**src/rtl/regfile_mp.sv**
```systemverilog
// Multi-port integer register file with a per-register pending-write scoreboard (x0 hardwired to 0).
// Optional write-through forwarding on the read ports is enabled by defining REGFILE_BYPASS_EN.
module regfile_mp #(
    parameter int DATA_W   = 32,
    parameter int NUM_REGS = 32,
    parameter int NUM_RD   = 2,
    parameter int NUM_WR   = 1,
    localparam int AW      = $clog2(NUM_REGS)
) (
    input  logic                       i_clk,
    input  logic                       i_reset,
    input  logic [NUM_RD*AW-1:0]       i_rs_addr,
    output logic [NUM_RD*DATA_W-1:0]   o_rs_data,
    output logic [NUM_RD-1:0]          o_rs_busy,
    input  logic [NUM_WR-1:0]          i_rd_wren,
    input  logic [NUM_WR*AW-1:0]       i_rd_addr,
    input  logic [NUM_WR*DATA_W-1:0]   i_rd_data,
    input  logic                       i_alloc_en,
    input  logic [AW-1:0]              i_alloc_addr,
    output logic [NUM_REGS-1:0]        o_busy_vec
);

    // There is no handshake anywhere: every write and allocation presented
    // on a rising edge completes on that edge.
    logic [DATA_W-1:0]   regs [NUM_REGS];
    logic [NUM_REGS-1:0] busy;
    logic [AW-1:0]       ra;
    logic [AW-1:0]       wa;

    // Later non-blocking assignments win: the highest write port beats lower
    // ones, and an allocation beats a write that would clear the same busy bit.
    always_ff @(posedge i_clk) begin
        if (i_reset) begin
            for (int r = 0; r < NUM_REGS; r++) begin
                regs[r] <= '0;
            end
            busy <= '0;
        end else begin
            for (int w = 0; w < NUM_WR; w++) begin
                if (i_rd_wren[w] && (i_rd_addr[w*AW +: AW] != '0)) begin
                    regs[i_rd_addr[w*AW +: AW]] <= i_rd_data[w*DATA_W +: DATA_W];
                    busy[i_rd_addr[w*AW +: AW]] <= 1'b0;
                end
            end
            if (i_alloc_en && (i_alloc_addr != '0)) begin
                busy[i_alloc_addr] <= 1'b1;
            end
            busy[0] <= 1'b0;
        end
    end

    always_comb begin
        o_rs_data = '0;
        o_rs_busy = '0;
        ra        = '0;
        wa        = '0;
        for (int k = 0; k < NUM_RD; k++) begin
            ra = i_rs_addr[k*AW +: AW];
            if (ra != '0) begin
                o_rs_data[k*DATA_W +: DATA_W] = regs[ra];
                o_rs_busy[k]                  = busy[ra];
`ifdef REGFILE_BYPASS_EN
                // Ascending scan so the highest matching write port is forwarded.
                for (int w = 0; w < NUM_WR; w++) begin
                    wa = i_rd_addr[w*AW +: AW];
                    if (i_rd_wren[w] && (wa == ra)) begin
                        o_rs_data[k*DATA_W +: DATA_W] = i_rd_data[w*DATA_W +: DATA_W];
                        o_rs_busy[k] = i_alloc_en && (i_alloc_addr == ra);
                    end
                end
`endif
            end
        end
    end

    assign o_busy_vec = busy;

endmodule

```
**config.mk**
```make
export PLATFORM = ihp-sg13g2
export DESIGN_NAME = regfile_mp
export DESIGN_NICKNAME = d
export VERILOG_FILES = /design/src/rtl/regfile_mp.sv
export SDC_FILE = /design/constraint.sdc
export NUM_CORES = 2
export LEC_CHECK = 0
export BUFFER_PORTS_ARGS = -buffer_cell sg13g2_buf_2
export CAP_MARGIN = 10
export CORE_ASPECT_RATIO = 1.1
export CORE_MARGIN = 22
export CORE_UTILIZATION = 44
export CTS_BUF_LIST = sg13g2_buf_4
export DETAILED_ROUTE_END_ITERATION = 12
export PLACE_DENSITY = 0.61
export SLEW_MARGIN = 20
export SYNTH_ARGS = -nofsm -noshare
export SYNTH_HDL_FRONTEND = slang
export SYNTH_SLANG_ARGS = --single-unit
export TNS_END_PERCENT = 1
```
**constraint.sdc**
```tcl
create_clock -name i_clk -period 1.9 [get_ports i_clk]
set_clock_uncertainty 0.1 [all_clocks]
set_input_delay 0.38 -clock i_clk [delete_from_list [all_inputs] [get_ports i_clk]]
set_output_delay 0.38 -clock i_clk [all_outputs]
set_load 0.01 [all_outputs]
```
**ihp-sg13g2_excerpts/config.mk**
```make
# From ihp-sg13g2/config.mk (excerpt)
# The design's config.mk overrides what is set with ?=.
export DONT_USE_CELLS += \
sg13g2_lgcp_1 \
sg13g2_sighold \
sg13g2_slgcp_1 \
sg13g2_dfrbp_2
export IO_PLACER_V ?= Metal2
export IO_PLACER_H ?= Metal3
export MIN_ROUTING_LAYER    ?= Metal2
export MAX_ROUTING_LAYER    ?= Metal5
```
**ihp-sg13g2_excerpts/tech.lef**
```lef
# From ihp-sg13g2/lef/sg13g2_tech.lef (excerpt)
LAYER Metal2
  TYPE ROUTING ;
  DIRECTION VERTICAL ;
  PITCH 0.48 ;
  WIDTH 0.20 ;
END Metal2
LAYER Metal3
  TYPE ROUTING ;
  DIRECTION HORIZONTAL ;
  PITCH 0.42 ;
  WIDTH 0.20 ;
END Metal3
LAYER Metal4
  TYPE ROUTING ;
  DIRECTION VERTICAL ;
  PITCH 0.48 ;
  WIDTH 0.20 ;
END Metal4
LAYER Metal5
  TYPE ROUTING ;
  DIRECTION HORIZONTAL ;
  PITCH 0.42 ;
  WIDTH 0.20 ;
END Metal5
# From ihp-sg13g2/lef/sg13g2_stdcell.lef (excerpt)
SITE CoreSite
  CLASS CORE ;
  SIZE 0.48 BY 3.78 ;
END CoreSite
```
**ihp-sg13g2_excerpts/setRC.tcl**
```tcl
# From ihp-sg13g2/setRC.tcl (excerpt)
# kohm/um and pF/um, for estimates until the routed wires are extracted.
set_layer_rc -layer Metal2 -resistance 2.53519E-03 -capacitance 1.69121E-04
set_layer_rc -layer Metal3 -resistance 1.54329E-03 -capacitance 1.82832E-04
set_layer_rc -layer Metal4 -resistance 6.31424E-04 -capacitance 1.66454E-04
set_layer_rc -layer Metal5 -resistance 6.84051E-04 -capacitance 8.57431E-05
set_wire_rc -signal -resistance 2.07259E-03 -capacitance 1.73072E-04
set_wire_rc -clock -resistance 2.48603E-03 -capacitance 1.44812E-04
```
**ihp-sg13g2_excerpts/cells.lib**
```liberty
/* Excerpt of the cell library that the flow read, with its values unchanged. Cells: for some kinds
   of gate, the type with the most instances after synthesis. Some cells of the worst setup path
   after layout are included. Some of that path's arcs have their delay table, in full. Where
   several tables fit an arc's edges, the slowest sets its delay; tables that set no delay on this
   path are left out. The other tables are samples, cut to their first index points. Other cells,
   attributes and tables are omitted. */
/* ihp-sg13g2/lib/sg13g2_stdcell_typ_1p20V_25C.lib */
library (sg13g2_stdcell_typ_1p20V_25C) {
  delay_model : table_lookup;
  capacitive_load_unit (1,pf);
  leakage_power_unit : "1pW";
  time_unit : "1ns";
  voltage_unit : "1V";
  nom_temperature : 25;
  nom_voltage : 1.2;
  operating_conditions (sg13g2_stdcell_typ_1p20V_25C) {
    process : 1;
    temperature : 25;
    voltage : 1.2;
  }
  lu_table_template (TIMING_DELAY_7x7ds1) {
    variable_1 : input_net_transition;
    variable_2 : total_output_net_capacitance;
  }
  power_lut_template (passive_POWER_7x1ds1) {
    variable_1 : input_transition_time;
  }
  cell (sg13g2_a221oi_1) {
    area : 14.5152;
    pin (Y) {
      direction : "output";
      function : "!((A1*A2)+(B1*B2)+C1)";
      timing () {
        related_pin : "B1";
        timing_sense : negative_unate;
        timing_type : combinational;
        when : "(A1 * !A2 * B2 * !C1)";
        cell_rise (TIMING_DELAY_7x7ds1) {
          index_1 ("0.0186, 0.0966, 0.174, 0.3294, 0.6408, 1.263, 2.5074");
          index_2 ("0.001, 0.0234, 0.039, 0.0648, 0.108, 0.18, 0.3");
          values ( \
            "0.0954356, 0.296232, 0.433787, 0.660945, 1.04095, 1.67418, 2.72955", \
            "0.122105, 0.32595, 0.464102, 0.691878, 1.0722, 1.70558, 2.76193", \
            "0.141586, 0.351917, 0.490416, 0.718543, 1.0994, 1.73289, 2.78956", \
            "0.169938, 0.40228, 0.54362, 0.772564, 1.15366, 1.78748, 2.84372", \
            "0.207464, 0.48954, 0.64349, 0.881386, 1.26593, 1.90095, 2.95675", \
            "0.254606, 0.618826, 0.801697, 1.06937, 1.4767, 2.12261, 3.17955", \
            "0.323366, 0.80188, 1.03714, 1.36095, 1.83484, 2.5348, 3.6255" \
          );
        }
      }
    }
    pin (A1) {
      direction : "input";
      capacitance : 0.00296655;
    }
    pin (A2) {
      direction : "input";
      capacitance : 0.00300247;
    }
    pin (B1) {
      direction : "input";
      capacitance : 0.00292453;
    }
    pin (B2) {
      direction : "input";
      capacitance : 0.00302059;
    }
    pin (C1) {
      direction : "input";
      capacitance : 0.0028559;
    }
  }
  cell (sg13g2_a22oi_1) {
    area : 10.8486;
    cell_leakage_power : 138.865;
    pin (Y) {
      direction : "output";
      function : "!((A1*A2)+(B1*B2))";
    }
    pin (A1) {
      direction : "input";
      capacitance : 0.00310361;
    }
    pin (A2) {
      direction : "input";
      capacitance : 0.00309569;
    }
    pin (B1) {
      direction : "input";
      capacitance : 0.00303787;
    }
    pin (B2) {
      direction : "input";
      capacitance : 0.00301539;
    }
  }
  cell (sg13g2_buf_8) {
    area : 23.5872;
    pin (X) {
      direction : "output";
      function : "A";
      timing () {
        related_pin : "A";
        timing_sense : positive_unate;
        timing_type : combinational;
        cell_rise (TIMING_DELAY_7x7ds1) {
          index_1 ("0.0186, 0.0966, 0.174, 0.3294, 0.6408, 1.263, 2.5074");
          index_2 ("0.001, 0.1872, 0.312, 0.5184, 0.864, 1.44, 2.4");
          values ( \
            "0.0558704, 0.128711, 0.172578, 0.244419, 0.365035, 0.565099, 0.898737", \
            "0.0936785, 0.167695, 0.211413, 0.283443, 0.403843, 0.604508, 0.938082", \
            "0.118276, 0.194256, 0.23788, 0.309986, 0.430223, 0.630608, 0.964049", \
            "0.153844, 0.234287, 0.277558, 0.348997, 0.468887, 0.668695, 1.00243", \
            "0.202884, 0.292883, 0.335451, 0.406911, 0.526009, 0.725633, 1.05896", \
            "0.269509, 0.377137, 0.419155, 0.489546, 0.608051, 0.806617, 1.13888", \
            "0.359444, 0.487487, 0.536873, 0.606497, 0.725066, 0.923544, 1.25452" \
          );
        }
      }
    }
    pin (A) {
      direction : "input";
      capacitance : 0.00856578;
    }
  }
  cell (sg13g2_dfrbpq_1) {
    area : 48.9888;
    cell_leakage_power : 510.516;
    pin (Q) {
      direction : "output";
      function : "IQ";
    }
    pin (CLK) {
      direction : "input";
      capacitance : 0.00276968;
      internal_power () {
        rise_power (passive_POWER_7x1ds1) {
          index_1 ("0.0186, 0.0966");
          values ( \
            "0.0110468, 0.0106605" \
          );
        }
      }
    }
    pin (D) {
      direction : "input";
      capacitance : 0.00141962;
    }
    pin (RESET_B) {
      direction : "input";
      capacitance : 0.00508666;
    }
    ff (IQ,IQN) {
      clear : "RESET_B'";
      clocked_on : "CLK";
      next_state : "D";
    }
  }
  cell (sg13g2_inv_1) {
    area : 5.4432;
    cell_leakage_power : 63.0032;
    pin (Y) {
      direction : "output";
      function : "!(A)";
    }
    pin (A) {
      direction : "input";
      capacitance : 0.00286745;
    }
  }
  cell (sg13g2_mux4_1) {
    area : 38.1024;
    cell_leakage_power : 464.975;
    pin (X) {
      direction : "output";
      function : "(A0*(!S0*!S1))+(A1*(S0*!S1))+(A2*(!S0*S1))+(A3*(S0*S1))";
    }
    pin (A0) {
      direction : "input";
      capacitance : 0.0027824;
    }
    pin (A1) {
      direction : "input";
      capacitance : 0.00275974;
    }
    pin (A2) {
      direction : "input";
      capacitance : 0.00278105;
    }
    pin (A3) {
      direction : "input";
      capacitance : 0.00284281;
    }
    pin (S0) {
      direction : "input";
      capacitance : 0.00824878;
    }
    pin (S1) {
      direction : "input";
      capacitance : 0.00501805;
    }
  }
  cell (sg13g2_nand3_1) {
    area : 9.072;
    pin (Y) {
      direction : "output";
      function : "!(A*B*C)";
      timing () {
        related_pin : "B";
        timing_sense : negative_unate;
        timing_type : combinational;
        cell_fall (TIMING_DELAY_7x7ds1) {
          index_1 ("0.0186, 0.0966, 0.174, 0.3294, 0.6408, 1.263, 2.5074");
          index_2 ("0.001, 0.0234, 0.039, 0.0648, 0.108, 0.18, 0.3");
          values ( \
            "0.0533148, 0.188643, 0.281644, 0.435409, 0.692412, 1.12095, 1.83511", \
            "0.0793009, 0.223065, 0.316535, 0.470481, 0.727995, 1.15692, 1.87092", \
            "0.0964369, 0.254611, 0.349713, 0.504202, 0.761771, 1.19054, 1.9057", \
            "0.119542, 0.308527, 0.411013, 0.569884, 0.82877, 1.25777, 1.97299", \
            "0.151558, 0.395689, 0.514605, 0.689952, 0.960926, 1.39386, 2.10871", \
            "0.19783, 0.52577, 0.675432, 0.886294, 1.19177, 1.65365, 2.38264", \
            "0.268195, 0.709684, 0.911292, 1.18024, 1.55747, 2.09096, 2.88425" \
          );
        }
      }
    }
    pin (A) {
      direction : "input";
      capacitance : 0.00287977;
    }
    pin (B) {
      direction : "input";
      capacitance : 0.00300949;
    }
    pin (C) {
      direction : "input";
      capacitance : 0.00297917;
    }
  }
}
```
# After elaboration in Yosys (flattened, before gate mapping)
# Memories as Yosys holds them, arrays and structs flattened.
# Cells that the tools add are included.
classes:
  n_lt_le_gt_ge: 6
  muxes: 23
  n_bitwise: 3
  n_reduce_logical: 9
op_table:
  columns: ["cell", "n"]
  rows:
  - ["$mux 32", 6]
  - ["$and 32x32->32", 1]
  - ["$not 32->32", 1]
  - ["$or 32x32->32", 1]
  - ["$reduce_or 32->1", 1]
  - ["$lt 5x6->1 const B", 4]
  - ["$reduce_bool 5->1", 4]
  - ["$mux 1", 12]
  - ["$bmux 1 s5", 2]
  - ["$demux 1 s5", 2]
  - ["$ge 5x1->1 const B", 2]
  - ["$mux 5", 1]
  - ["$logic_and 1x1->1", 4]
word_totals:
  register_bits: 32
  ram_bits: 1024
  out_inout_bits: 98
  wordCells: 44
  mem_count: 1
mem_list:
  columns: ["memory", "words", "word_bits", "rd", "rd_ports_with_merged_regs", "wr", "line", "source"]
  rows:
  - ["regs", 32, 32, 2, 0, 32, "25", "logic [DATA_W-1:0] regs [NUM_REGS];"]

# Logic depth before layout (Yosys ltp)
depth:
  ltp_word: 10
  mapped_depth: 10
  depth_no_buf: 5

# Least setup slack after synthesis
# No wires, ideal clock.
synth_timing:
  path_type: "input-to-output"
  from: "input port i_rs_addr[2]"
  to: "output port o_rs_data[10]"
  t_arrival_ns: 1.256
  path_slack_ns: 0.164
  stages: 7
  cell_sequence: "buf_8 -> buf_8 -> buf_4 -> mux4_1 -> mux2_1 -> a221oi_1 -> a21oi_1"
synth_via:
  elab_chain_len: 2
synth_lines:
  columns: ["item", "line", "source"]
  rows:
  - ["start: declaration", "12", "input logic [NUM_RD*AW-1:0] i_rs_addr,"]
  - ["$mem_v2 32x32 or $reduce_bool 5->1 (tied branches)", null, null]
  - ["$mux 32 (*)", "59", "if (ra != '0) begin"]
  - ["end: declaration", "13", "output logic [NUM_RD*DATA_W-1:0] o_rs_data,"]
# Every way passes the cells marked *; elsewhere a longest branch is shown, timed or not.

# Final worst setup path
layout_timing:
  from: "input port i_rs_addr[5]"
  to: "output port o_rs_data[59]"
# Same word-level chain as after synthesis.

# Cells and area after synthesis, for the excerpt's cell types
synth_cells_by_type:
  columns: ["lib_cell", "n", "area_um2"]
  rows:
  - ["a22oi_1", 1116, 12107.0]
  - ["dfrbpq_1", 1023, 50115.5]
  - ["inv_1", 1001, 5448.6]
  - ["mux4_1", 427, 16269.7]
  - ["buf_8", 257, 6061.9]
  - ["a221oi_1", 99, 1437.0]
  - ["nand3_1", 27, 244.9]
  - ["other types (29)", 1184, 13725.9]
  - ["all cells", 5134, 105410.7]

# Cell delays on the worst setup path of the routed design
# Loads are pin plus wire capacitance. Wire resistance can move a delay away from a plain table lookup.
layout_path_start:
  path_type: "input-to-output"
  port_arrival_ns: 0.3800
layout_path_arcs:
  columns: ["lib_cell", "pins", "edges", "input_wire_delay_ns", "input_transition_ns", "fanout", "load_pF", "arc_delay_ns", "out_arrival_ns"]
  rows:
  - ["buf_2", "A to X", "fall to fall", 0.0000, 0.0001, 5, 0.0607, 0.1277, 0.5077]
  - ["buf_8", "A to X", "fall to fall", 0.0023, 0.1012, 6, 0.0364, 0.1143, 0.6243]
  - ["nor2b_1", "A to Y", "fall to rise", 0.0002, 0.0309, 2, 0.0186, 0.1443, 0.7688]
  - ["buf_2", "A to X", "rise to rise", 0.0001, 0.1671, 7, 0.0635, 0.2095, 0.9785]
  - ["buf_8", "A to X", "rise to rise", 0.0045, 0.1362, 8, 0.0804, 0.1371, 1.1201]
  - ["nand3_1", "B to Y", "rise to fall", 0.0017, 0.0554, 1, 0.0048, 0.0891, 1.2109]
  - ["nand4_1", "D to Y", "fall to rise", 0.0000, 0.0768, 2, 0.0193, 0.1192, 1.3301]
  - ["o21ai_1", "B1 to Y", "rise to fall", 0.0005, 0.1060, 1, 0.0039, 0.0678, 1.3985]
  - ["a221oi_1", "B1 to Y", "fall to rise", 0.0000, 0.0494, 1, 0.0191, 0.2690, 1.6674]
  - ["buf_2", "A to X", "rise to rise", 0.0006, 0.2945, 1, 0.0041, 0.1501, 1.8181]
  - ["buf_2", "A to X", "rise to rise", 0.0000, 0.0335, 1, 0.0156, 0.0855, 1.9036]
layout_capture:
  t_arrival_ns: 1.9040
  required_ns: 1.4200
  path_slack_ns: -0.4840

==> impl_metrics.csv <==
group,metric,value,unit
worst_setup_path,crit_slowest_cell,"a221oi_1",
place,port-buffer-count,152,
worst_setup_path,setup.worst_path.start_class,"primary input",
synth,synth_comb_area_leader,"multiplexers",
place,place_inst,6730,
power_and_ir_drop,swShare,0.1851,
floorplanning,die-area,284700,um2
clocking,clk_path_buf_depth,4,
synth,synth.area.top_cells,"dfrbpq_1, mux4_1, a22oi_1",
global_routing,grt_max_degree,17,
min_path,hold_path_class,"in -> reg",
synth,synth_xor_area_frac,0,
power_and_ir_drop,ir_drop,0.009589,V
drt,wl_per_cell,43.50,um
timing,rsz0062_at_grt,"yes",
timing,max_freq,0.4195,GHz
global_routing,grt_pass1_vias,47950,
global_routing,grt_util_all_layers,0.1363,
worst_setup_path,arrival,1.90,ns
layout,final_area,122700,um2
power_and_ir_drop,comb_power_share,0.101,
timing,fin_crit,2.384,ns
layout,final_nets,7059,
clocking,path_clk_slew,0.05,ns
clocking,cts_sinks,1023,
power_and_ir_drop,p_int,36190,uW
timing,drv_slew,0,
floorplanning,ios,154,
power_and_ir_drop,power,44420,uW
synth,yosysUniqueCellTypes,36,
drt,post_drt_via_cell_ratio,6.826,
timing,finalCritPeriodShare,1.255,
worst_setup_path,crit_type,"in -> out",
synth,yosysTopAreaCell,"dfrbpq_1",
synth,synth_top_cell_area_share,0.4754,
worst_setup_path,endpoint_kind,"output pin",
worst_setup_path,path_depth,11,
synth,synth_warnings,1,
global_routing,grt_pass1_wl,428000,um
worst_setup_path,cp-endpoint,"o_rs_data[59]",
drt,via_count,48580,
power_and_ir_drop,p_leak,7.914,uW
timing,hold_viol,0,
clocking,cts_tree,"built",
worst_setup_path,r2r_end,"o_busy_vec[31]$_SDFF_PP0_",
run_status,violations,"max-fanout violations, negative setup slack",
place,placed_area,117200,um2
worst_setup_path,path_buf_inv,6,
worst_setup_path,ff2ff_setup_slack,0.93,ns
drt,route.detailed.drc,0,
drt,wl,309500,um
global_routing,antenna_found_initial,4,
timing,worstMarginPinSlew,0.5144,ns
worst_setup_path,crit_path_max_fanout,8,
floorplanning,die_h,557.5,um
layout,fin_util,0.5156,
synth,ys.flop_type,"dfrbpq_1",
worst_setup_path,cp_top_family,"buffers and inverters",
floorplanning,die_w,510.8,um
worst_setup_path,crit_required,1.42,ns
clocking,root_buffer,"buf_4",
global_routing,grt_overflow,0,
floorplanning,core,238100,um2
power_and_ir_drop,seqPwrFrac,0.660,
place,gp_congestion,0.5340,
layout,area_delta_synth_final,16.40,%
worst_setup_path,cpMostUsedCell,"buf_2",
synth,synth_commonest_cells,"a22oi_1, dfrbpq_1, inv_1",
timing,drv_fanout,1,
place,dp_hpwl,238900,um
clocking,h-tree-depth,5,
floorplanning,num_rows,135,
run_status,run_status,"complete, but fails checks",
worst_setup_path,worstPathCellList,"buf_2 -> buf_8 -> nor2b_1 -> buf_2 -> buf_8 -> nand3_1 -> nand4_1 -> o21ai_1 -> a221oi_1 -> buf_2 -> buf_2",
synth,synth.area.mux_share,0.1858,
synth,synth_area_per_cell,20.54,um2
layout,fin_cells,7116,
timing,setup_viol,66,
timing,fin_ws,-0.4840,ns
power_and_ir_drop,powerDensity,361.9,nW/um2
worst_setup_path,rr_worst_depth,3,
floorplanning,initial_core_util,0.4429,
timing,max_slew_margin,0.7948,
synth,synthSimpleGateAreaFrac,0.03622,
place,dp_slack,-0.6306,ns
clocking,clkLatencyLatePin,0.70,ns
synth,synthMostInstantiatedCell,"a22oi_1",
drt,first_pass_iters,5,
floorplanning,taps,0,
synth,syn-cell-area,105500,um2
drt,ant_nets,0,
power_and_ir_drop,switching_power,8224,uW
power_and_ir_drop,clock_power_share,0.239,
job,maxCapViolCount,0,
drt,drtIter0Drc,4132,
clocking,cts_made_buffers,225,
synth,syn_inst,5134,
layout,drive_gt1_frac,0.1881,
worst_setup_path,slowest_delay,0.27,ns
synth,yosysSeqAreaShare,0.4754,
worst_setup_path,startpoint,"i_rs_addr[5]",
synth,ys_ff_latch,1023,
synth,synth_compound_area_frac,0.1471,
worst_setup_path,r2r-start,"o_busy_vec[31]$_SDFF_PP0_",
-- timing repair --
| item | CTS | global route |
|---|---|---|
| hold buffers | 44 | 0 |
| gates resized for setup | 191 | 43 |
| setup endpoints to repair | 66 | 66 |
| endpoints found under the hold margin | 751 | 0 |
| setup buffers | 2 | 0 |
| pin swaps | 51 | 22 |
-- logic make-up after synthesis --
group	count (synthesis)
AO/OA/AOI/OAI	1422
buffers and inverters	1647
flip-flops	1023
multiplexers	610
other	2
AND/OR/NAND/NOR	430
-- final cells by class --
class / instances / area (um2)
clock inverters: 98 / 584.2
repair buffers: 1265 / 16190
diodes: 1 / 5.443
inverters: 1002 / 5458
flip-flops and latches: 1023 / 50390
fillers: 13150 / 115300
clock buffers: 241 / 3498
tie cells: 1024 / 7432
multi-input cells: 2462 / 39190
-- cell usage in the layout, fill, tap and decap left out, drive strengths merged, types with 6 or more instances in the layout --
cell type    Yosys  routed
a21oi           98      98
a221oi          99      99
a22oi         1116    1116
and2            39      39
buf            645    1462
dfrbpq        1023    1023
dlygate4sd3      0      44
inv           1002    1100
mux2           183     183
mux4           427     427
nand2           61      61
nand2b          85      85
nand3           27      27
nand4            6       6
nor2           124     124
nor2b           49      49
nor3            12      12
nor4            14      14
o21ai          109     109
or2              6       6
tiehi            1    1023
-- through the flow --
stage               hold WS (ns)  setup TNS [ns]
global placement          0.2043          -23.66
finish                    0.1707          -18.80
floorplan                 0.2010               0
detailed placement        0.2098          -25.25
CTS                      0.05003          -23.21
global route             0.02641          -32.90
-- routing by layer --
| layer | routed length [um] | GRT usage | up-vias | part of all wire |
|---|---|---|---|---|
| Metal3 | 142800 | 0.2301 | 2499 | 0.46 |
| Metal2 | 142100 | 0.3066 | 23450 | 0.46 |
| Metal5 | 1282 | 0.001272 | - | 0.0041 |
| Metal4 | 23370 | 0.01478 | 77 | 0.076 |
| Metal1 | - | - | 22550 | - |
-- worst min-delay path by stage --
stage / startpoint / end / cells past startpoint
3_3_place_gp: o_busy_vec[18]$_SDFF_PP0_ / o_busy_vec[18]$_SDFF_PP0_ / 2
2_1_floorplan: regs[12][11]$_SDFFCE_PN0P_ / regs[12][11]$_SDFFCE_PN0P_ / 2
3_5_place_dp: o_busy_vec[3]$_SDFF_PP0_ / o_busy_vec[3]$_SDFF_PP0_ / 2
5_1_grt: i_rd_data[30] / regs[17][30]$_SDFFCE_PN0P_ / 4
6_report: i_rd_addr[0] / regs[3][25]$_SDFFCE_PN0P_ / 6
4_1_cts: i_rd_addr[0] / regs[3][25]$_SDFFCE_PN0P_ / 6
-- power by group through the flow --
stage | clock network [uW] | logic, uW | registers [uW]
3_3_place_gp | 0 | 4250 | 29700
4_1_cts | 10400 | 4380 | 29300
5_1_grt | 11400 | 4690 | 29300
2_1_floorplan | 0 | 2880 | 29700
6_report | 10600 | 4470 | 29300
3_5_place_dp | 0 | 4270 | 29700
-- worst reg2reg max path: stages, from the launching register on --
cell and delay [ns]:
dfrbpq_1 0.24, nand2_1 0.08, o21ai_1 0.05, dlygate4sd3_1 0.39
-- registers in the layout, summed over array words and instances, names as in the netlist --
name and flops:
o_busy_vec 31, regs 992
Note: power is estimated with default switching activity, not from simulation.
